--- src/rtl/spi_regfile_periph_if.sv ---
`default_nettype none
// ============================================================================
// Module   : spi_regfile_periph_if
// Brief    : SPI pin bundle between an SPI controller and the register file.
// Revision : 1.0
// ============================================================================
interface spi_regfile_periph_if;
    logic sclk;
    logic copi;
    logic ncs;
    logic cipo;
    logic cipo_oe;

    modport master (output sclk, output copi, output ncs, input cipo, input cipo_oe);
    modport slave  (input sclk, input copi, input ncs, output cipo, output cipo_oe);
endinterface
`default_nettype wire

--- src/rtl/spi_regfile_periph.sv ---
`default_nettype none
// ============================================================================
// Module   : spi_regfile_periph
// Brief    : SPI mode-0 target with a small writable/readable register file.
// Revision : 1.0
// ============================================================================
module spi_regfile_periph #(
    parameter int NUM_REGS    = 5,
    parameter int DATA_W      = 8,
    parameter int SYNC_STAGES = 2
) (
    input  logic                         clk,
    input  logic                         rst_n,
    spi_regfile_periph_if.slave          spi,
    output logic [NUM_REGS*DATA_W-1:0]   regs,
    output logic [NUM_REGS-1:0]          wr_strobe,
    output logic                         frame_err
);

    localparam int FRAME_LEN = 8 + DATA_W;
    localparam int CNT_W     = $clog2(FRAME_LEN + 2);

    localparam logic [CNT_W-1:0] c_CNT_FRAME     = CNT_W'(FRAME_LEN);
    localparam logic [CNT_W-1:0] c_CNT_SAT       = CNT_W'(FRAME_LEN + 1);
    localparam logic [CNT_W-1:0] c_CNT_CMD_LAST  = CNT_W'(7);
    localparam logic [CNT_W-1:0] c_CNT_DATA_LAST = CNT_W'(FRAME_LEN - 1);
    localparam logic [7:0]       c_NUM_REGS      = 8'(NUM_REGS);

    localparam logic [1:0] c_IDLE = 2'd0;
    localparam logic [1:0] c_CMD  = 2'd1;
    localparam logic [1:0] c_DATA = 2'd2;
    localparam logic [1:0] c_DONE = 2'd3;

    logic [SYNC_STAGES-1:0] r_sclk_sync;
    logic [SYNC_STAGES-1:0] r_copi_sync;
    logic [SYNC_STAGES-1:0] r_ncs_sync;
    logic [SYNC_STAGES-1:0] r_flush;
    logic                   r_armed;

    logic [1:0]             r_state;
    logic [1:0]             w_state_nxt;
    logic [CNT_W-1:0]       r_bit_cnt;
    logic [FRAME_LEN-1:0]   r_shift_in;
    logic [DATA_W-1:0]      r_shift_out;
    logic                   r_reading;
    logic                   r_cipo;
    logic [DATA_W-1:0]      r_regs [NUM_REGS];
    logic [NUM_REGS-1:0]    r_wr_strobe;
    logic                   r_frame_err;

    logic w_sclk_rise, w_sclk_fall, w_ncs_fall, w_ncs_rise, w_ncs_low, w_copi, w_bit;
    logic w_clr, w_shift_in_en, w_load_out, w_shift_out_en, w_cipo_drive, w_frame_end;
    logic [6:0]        w_cmd_addr;
    logic [DATA_W-1:0] w_rd_data;
    logic              w_frm_rw, w_len_ok, w_addr_ok, w_commit, w_err;
    logic [6:0]        w_frm_addr;
    logic [DATA_W-1:0] w_frm_data;

    // The target arms only once the ncs chain holds post-reset samples that
    // read high, so a frame cut by reset cannot resume mid-stream.
    always_ff @(posedge clk or negedge rst_n) begin
        if (!rst_n) begin
            r_sclk_sync <= '0;
            r_copi_sync <= '0;
            r_ncs_sync  <= '1;
            r_flush     <= '0;
            r_armed     <= 1'b0;
        end else begin
            r_sclk_sync <= {r_sclk_sync[SYNC_STAGES-2:0], spi.sclk};
            r_copi_sync <= {r_copi_sync[SYNC_STAGES-2:0], spi.copi};
            r_ncs_sync  <= {r_ncs_sync[SYNC_STAGES-2:0], spi.ncs};
            r_flush     <= {r_flush[SYNC_STAGES-2:0], 1'b1};
            if (r_flush[SYNC_STAGES-1] && (&r_ncs_sync)) begin
                r_armed <= 1'b1;
            end
        end
    end

    assign w_sclk_rise = r_sclk_sync[SYNC_STAGES-2] & ~r_sclk_sync[SYNC_STAGES-1];
    assign w_sclk_fall = ~r_sclk_sync[SYNC_STAGES-2] & r_sclk_sync[SYNC_STAGES-1];
    assign w_ncs_fall  = ~r_ncs_sync[SYNC_STAGES-2] & r_ncs_sync[SYNC_STAGES-1] & r_armed;
    assign w_ncs_rise  = r_ncs_sync[SYNC_STAGES-2] & ~r_ncs_sync[SYNC_STAGES-1];
    assign w_ncs_low   = ~r_ncs_sync[SYNC_STAGES-1];
    assign w_copi      = r_copi_sync[SYNC_STAGES-1];
    assign w_bit       = w_sclk_rise & w_ncs_low & (r_state != c_IDLE);

    always_ff @(posedge clk or negedge rst_n) begin
        if (!rst_n) begin
            r_state <= c_IDLE;
        end else begin
            r_state <= w_state_nxt;
        end
    end

    always_comb begin
        w_state_nxt = r_state;
        case (r_state)
            c_IDLE:  if (w_ncs_fall) w_state_nxt = c_CMD;
            c_CMD:   if (w_bit && (r_bit_cnt == c_CNT_CMD_LAST)) w_state_nxt = c_DATA;
            c_DATA:  if (w_bit && (r_bit_cnt == c_CNT_DATA_LAST)) w_state_nxt = c_DONE;
            default: w_state_nxt = r_state;
        endcase
        if (w_ncs_rise) begin
            w_state_nxt = c_IDLE;
        end
    end

    always_comb begin
        w_clr          = (r_state == c_IDLE) & w_ncs_fall;
        w_shift_in_en  = w_bit & ((r_state == c_CMD) | (r_state == c_DATA));
        w_load_out     = w_bit & (r_state == c_CMD) & (r_bit_cnt == c_CNT_CMD_LAST);
        w_cipo_drive   = (r_state == c_DATA) & r_reading;
        w_shift_out_en = w_cipo_drive & w_sclk_fall & w_ncs_low;
        w_frame_end    = w_ncs_rise & (r_state != c_IDLE);
    end

    // Address is complete on the 8th sample: seven bits already shifted plus copi now.
    assign w_cmd_addr = {r_shift_in[5:0], w_copi};

    always_comb begin
        w_rd_data = '0;
        for (int i = 0; i < NUM_REGS; i++) begin
            if (w_cmd_addr == 7'(i)) begin
                w_rd_data = r_regs[i];
            end
        end
    end

    always_ff @(posedge clk or negedge rst_n) begin
        if (!rst_n) begin
            r_bit_cnt   <= '0;
            r_shift_in  <= '0;
            r_shift_out <= '0;
            r_reading   <= 1'b0;
            r_cipo      <= 1'b0;
        end else begin
            if (w_clr) begin
                r_bit_cnt <= '0;
            end else if (w_bit && (r_bit_cnt != c_CNT_SAT)) begin
                r_bit_cnt <= r_bit_cnt + 1'b1;
            end

            if (w_clr) begin
                r_shift_in <= '0;
            end else if (w_shift_in_en) begin
                r_shift_in <= {r_shift_in[FRAME_LEN-2:0], w_copi};
            end

            if (w_clr) begin
                r_reading <= 1'b0;
            end else if (w_load_out) begin
                r_reading <= ~r_shift_in[6];
            end

            if (w_load_out) begin
                r_shift_out <= w_rd_data;
            end else if (w_shift_out_en) begin
                r_shift_out <= {r_shift_out[DATA_W-2:0], 1'b0};
            end

            if (!w_cipo_drive) begin
                r_cipo <= 1'b0;
            end else if (w_shift_out_en) begin
                r_cipo <= r_shift_out[DATA_W-1];
            end
        end
    end

    // Frame fields are decoded from the held shift register after ncs rises.
    assign w_frm_rw   = r_shift_in[FRAME_LEN-1];
    assign w_frm_addr = r_shift_in[FRAME_LEN-2 -: 7];
    assign w_frm_data = r_shift_in[DATA_W-1:0];
    assign w_len_ok   = (r_bit_cnt == c_CNT_FRAME);
    assign w_addr_ok  = ({1'b0, w_frm_addr} < c_NUM_REGS);
    assign w_commit   = w_frame_end & w_len_ok & w_frm_rw & w_addr_ok;
    assign w_err      = w_frame_end & (~w_len_ok | (w_frm_rw & ~w_addr_ok));

    always_ff @(posedge clk or negedge rst_n) begin
        if (!rst_n) begin
            r_wr_strobe <= '0;
            r_frame_err <= 1'b0;
            for (int i = 0; i < NUM_REGS; i++) begin
                r_regs[i] <= '0;
            end
        end else begin
            r_frame_err <= w_err;
            for (int i = 0; i < NUM_REGS; i++) begin
                r_wr_strobe[i] <= w_commit && (w_frm_addr == 7'(i));
                if (w_commit && (w_frm_addr == 7'(i))) begin
                    r_regs[i] <= w_frm_data;
                end
            end
        end
    end

    generate
        for (genvar gi = 0; gi < NUM_REGS; gi++) begin : g_flat
            assign regs[gi*DATA_W +: DATA_W] = r_regs[gi];
        end
    endgenerate

    assign wr_strobe   = r_wr_strobe;
    assign frame_err   = r_frame_err;
    assign spi.cipo    = r_cipo;
    assign spi.cipo_oe = w_ncs_low;

endmodule
`default_nettype wire

--- src/flat_wrapper.sv ---
// flat-port wrapper written by rule: the top's interface ports become plain ports
module spi_regfile_periph_flat 
#(
    parameter int NUM_REGS    = 5,
    parameter int DATA_W      = 8,
    parameter int SYNC_STAGES = 2
)
  (clk, rst_n, regs, wr_strobe, frame_err, spi_sclk, spi_copi, spi_ncs, spi_cipo, spi_cipo_oe);
  spi_regfile_periph_if spi_i ();
  input  logic clk;
  input  logic rst_n;
  output logic [NUM_REGS*DATA_W-1:0] regs;
  output logic [NUM_REGS-1:0] wr_strobe;
  output logic frame_err;
  input wire logic [$bits(spi_i.sclk)-1:0] spi_sclk;
  input wire logic [$bits(spi_i.copi)-1:0] spi_copi;
  input wire logic [$bits(spi_i.ncs)-1:0] spi_ncs;
  output wire logic [$bits(spi_i.cipo)-1:0] spi_cipo;
  output wire logic [$bits(spi_i.cipo_oe)-1:0] spi_cipo_oe;
  assign spi_i.sclk = spi_sclk;
  assign spi_i.copi = spi_copi;
  assign spi_i.ncs = spi_ncs;
  assign spi_cipo = spi_i.cipo;
  assign spi_cipo_oe = spi_i.cipo_oe;
  spi_regfile_periph #(.NUM_REGS(NUM_REGS), .DATA_W(DATA_W), .SYNC_STAGES(SYNC_STAGES)) u_core (.clk(clk), .rst_n(rst_n), .spi(spi_i), .regs(regs), .wr_strobe(wr_strobe), .frame_err(frame_err));
endmodule
--- config.mk ---
export PLATFORM = ihp-sg13g2
export DESIGN_NAME = spi_regfile_periph_flat
export DESIGN_NICKNAME = d
export VERILOG_FILES = /design/src/rtl/spi_regfile_periph_if.sv /design/src/rtl/spi_regfile_periph.sv /design/src/flat_wrapper.sv
export SDC_FILE = /design/constraint.sdc
export NUM_CORES = 1
export LEC_CHECK = 0
export ABC_AREA = 1
export BUFFER_PORTS_ARGS = -buffer_cell sg13g2_buf_4
export CORE_MARGIN = 25
export CORE_UTILIZATION = 45
export DETAILED_ROUTE_END_ITERATION = 6
export PLACE_DENSITY_LB_ADDON = 0.15
export SYNTH_ARGS = -nofsm -noshare
export SYNTH_HDL_FRONTEND = slang
export SYNTH_SLANG_ARGS = --single-unit
--- constraint.sdc ---
create_clock -name clk -period 2.4 [get_ports clk]
set_clock_uncertainty 0.1 [all_clocks]
set_input_delay 0.24 -clock clk [delete_from_list [all_inputs] [get_ports clk]]
set_output_delay 0.24 -clock clk [all_outputs]
set_load 0.01 [all_outputs]
==> out/metrics.yaml <==
detailed_routing:
  wl_metal4_um: 415
  wl_metal2_um: 8030
  wl_per_cell_um: 25.7
  routed_via_density: 6.06
  drtIter0Drc: 191
  wl_metal3_um: 7740
  first_pass_iters: 4
  drt-total-wl_um: 16200
  num_vias: 3821
  ant_nets: 0
  drc: 0
clocking:
  cts.sinks: 88
  insertion_delay_ns: 0.34
  numCtsBuffers: 17
  postCtsHoldBufs: 3
  cts_tree: "built"
  htreeDepth: 4
  cts_setup_buffers: 0
  cts_buffer_depth: 2
  path_clk_slew_ns: 0.04
  cts_resized: 0
  ctsRootBufferMaster: "buf_4"
job:
  maxCapViolCount: 0
global_routing:
  grtUsageTotal: 0.0662
  grt_pass1_vias: 3731
  overflow: 0
  grt_pass1_wl_um: 25000
  antenna_found_initial: 0
  grt_max_degree: 17
floorplanning:
  num_rows: 35
  die-area_sq_mm: 0.0339
  pin_count: 53
  start_util: 0.458
  nWellTaps: 0
  core_sq_mm: 0.0177
  chipWidth_um: 184
  fp.dieH_um: 184
yosys:
  syn_avg_cell_area_sq_um: 15.0
  ys_ff_latch: 88
  yosysSeqAreaShare: 0.534
  netlist_area_sq_mm: 0.00808
  yosys_warnings: 1
  synthesis.nets: 545
  ys_types: 26
  synth_cells: 540
final_layout:
  post-route-util: 0.526
  fin_nets: 630
  drive_gt1_frac: 0.158
  mostFrequentLayoutCell: "nand2_1"
  syn2layout_area_growth_pct: 14.9
  antenna_cells: 0
  final_cell_mix: "93 x nand2_1, 88 x dfrbpq_1, 84 x inv_1"
placement:
  gp_congestion: 0.513
  portBuffers: 52
  hpwl_um: 12500
worst_setup_path:
  cp-end-kind: "flop"
  worstSetupStartpointType: "flop"
  path_max_fanout: 8
  path_class: "reg2reg"
  arrival_ns: 1.84
  r2r_cells: 9
  required_ns: 2.52
  reg2reg_slack_ns: 0.68
run_status:
  status: "finished with violations"
  violations: "max-fanout violations"
timing:
  hold_viol: 0
  max_slew_margin: 0.863
  clock.fmax_ghz: 0.581
  period_minus_slack_ns: 1.72
  grt_setup_unrepaired: "no"
  finalCritPeriodShare: 0.717
  finalSetupViolCount: 0
  worst_pin_slew_ns: 0.342
  drv_fanout: 1
  drv_slew: 0
  setup_tns_ns: 0
pwr:
  ir_worst_vdd_mv: 6.21
  power.leakage_nw: 568
  p_per_area_mw_per_mm2: 355
worst_hold_path:
  hp-class: "reg2reg"
  whs_path_depth: 0
==> critical path, cell delays in order, from the launching register on <==
cell and delay, ns:
dfrbpq_1 0.23, nand2_1 0.14, nor3_1 0.15, nand2_1 0.13
nor2_2 0.11, buf_1 0.19, buf_1 0.19, buf_1 0.19
nand4_1 0.12, nand2_1 0.06
==> per-layer routing <==
metal	part of all wire	vias up	GRT usage
Metal3	0.48	99	0.112
Metal1	-	1985	-
Metal2	0.50	1735	0.158
Metal5	0.00080	-	0
Metal4	0.026	2	0
==> per-stage QoR <==
stage               total power, mW  hold slack [ns]  std cells  setup WS [ns]  area (sq um)
global route                   3.41            0.108        631          0.509          9280
detailed placement             2.41           0.0905        602          0.706          8780
global placement               2.40           0.0838        602          0.785          8780
CTS                            3.31          0.00611        630          0.691          9270
finish                         3.29           0.0993        631          0.680          9280
floorplan                      2.32           0.0836        540           1.18          8080
==> logic make-up (layout without fill, tap and decap cells) <==
kind of cell / after synthesis / count (layout) / share of synthesized area
AO/OA/AOI/OAI: 43 / 43 / 0.0487
AND/OR/NAND/NOR: 288 / 288 / 0.309
other: 1 / 1 / 0.000898
buffers and inverters: 120 / 211 / 0.107
flip-flops: 88 / 88 / 0.534
==> cells in the mapped netlist <==
master / count / area [sq um]
nand2_1: 93 / 675
dfrbpq_1: 88 / 4310
inv_1: 76 / 414
nor3_1: 50 / 454
nand3_1: 41 / 372
nor2_1: 36 / 261
o21ai_1: 36 / 327
nand4_1: 32 / 348
nand2_2: 19 / 207
buf_1: 17 / 123
buf_2: 15 / 136
nor2b_1: 7 / 63.5
a21oi_1: 6 / 54.4
buf_8: 5 / 118
buf_4: 3 / 43.5
inv_2: 3 / 21.8
nor2_2: 3 / 32.7
nor3_2: 2 / 32.7
a21o_1: 1 / 12.7
and2_1: 1 / 9.07
and3_1: 1 / 12.7
inv_4: 1 / 10.9
nand2b_1: 1 / 9.07
nand3b_1: 1 / 12.7
nor4_1: 1 / 10.9
tiehi: 1 / 7.26
==> cell type report <==
| class | count | area, sq um |
|---|---|---|
| clock buffers | 17 | 392 |
| clock inverters | 8 | 43.5 |
| fillers | 1030 | 8370 |
| inverters | 80 | 446 |
| multi-input cells | 331 | 2890 |
| flip-flops and latches | 88 | 4310 |
| tie cells | 1 | 7.26 |
| repair buffers | 106 | 1190 |
==> final timing paths <==
check | startpoint | to
setup / recovery | u_core.r_ncs_sync[1]$_DFF_PN1_ | u_core.regs[5]$_DFFE_PN0P_
max in group asynchronous | rst_n | u_core.regs[23]$_DFFE_PN0P_
setup reg to reg | u_core.r_ncs_sync[1]$_DFF_PN1_ | u_core.regs[5]$_DFFE_PN0P_
min in group asynchronous | rst_n | u_core.regs[37]$_DFFE_PN0P_
hold reg to reg | u_core.r_copi_sync[0]$_DFF_PN0_ | u_core.r_copi_sync[1]$_DFF_PN0_
hold / removal | u_core.r_copi_sync[0]$_DFF_PN0_ | u_core.r_copi_sync[1]$_DFF_PN0_
==> state kept, by name, summed over array words and instances (netlist names) <==
register and count:
u_core.frame_err 1, u_core.r_armed 1, u_core.r_bit_cnt 5, u_core.r_copi_sync 2, u_core.r_flush 2, u_core.r_ncs_sync 2, u_core.r_reading 1, u_core.r_sclk_sync 2
u_core.r_shift_in 16, u_core.r_shift_out 8, u_core.r_state 2, u_core.regs 40, u_core.spi.cipo 1, u_core.wr_strobe 5
==> where the power goes <==
part           switching [mW]  internal, mW
Combinational           0.185        0.0852
Clock                   0.384         0.513
Sequential             0.0560          2.07
Total                   0.625          2.67
(Power assumes the default switching activity.)
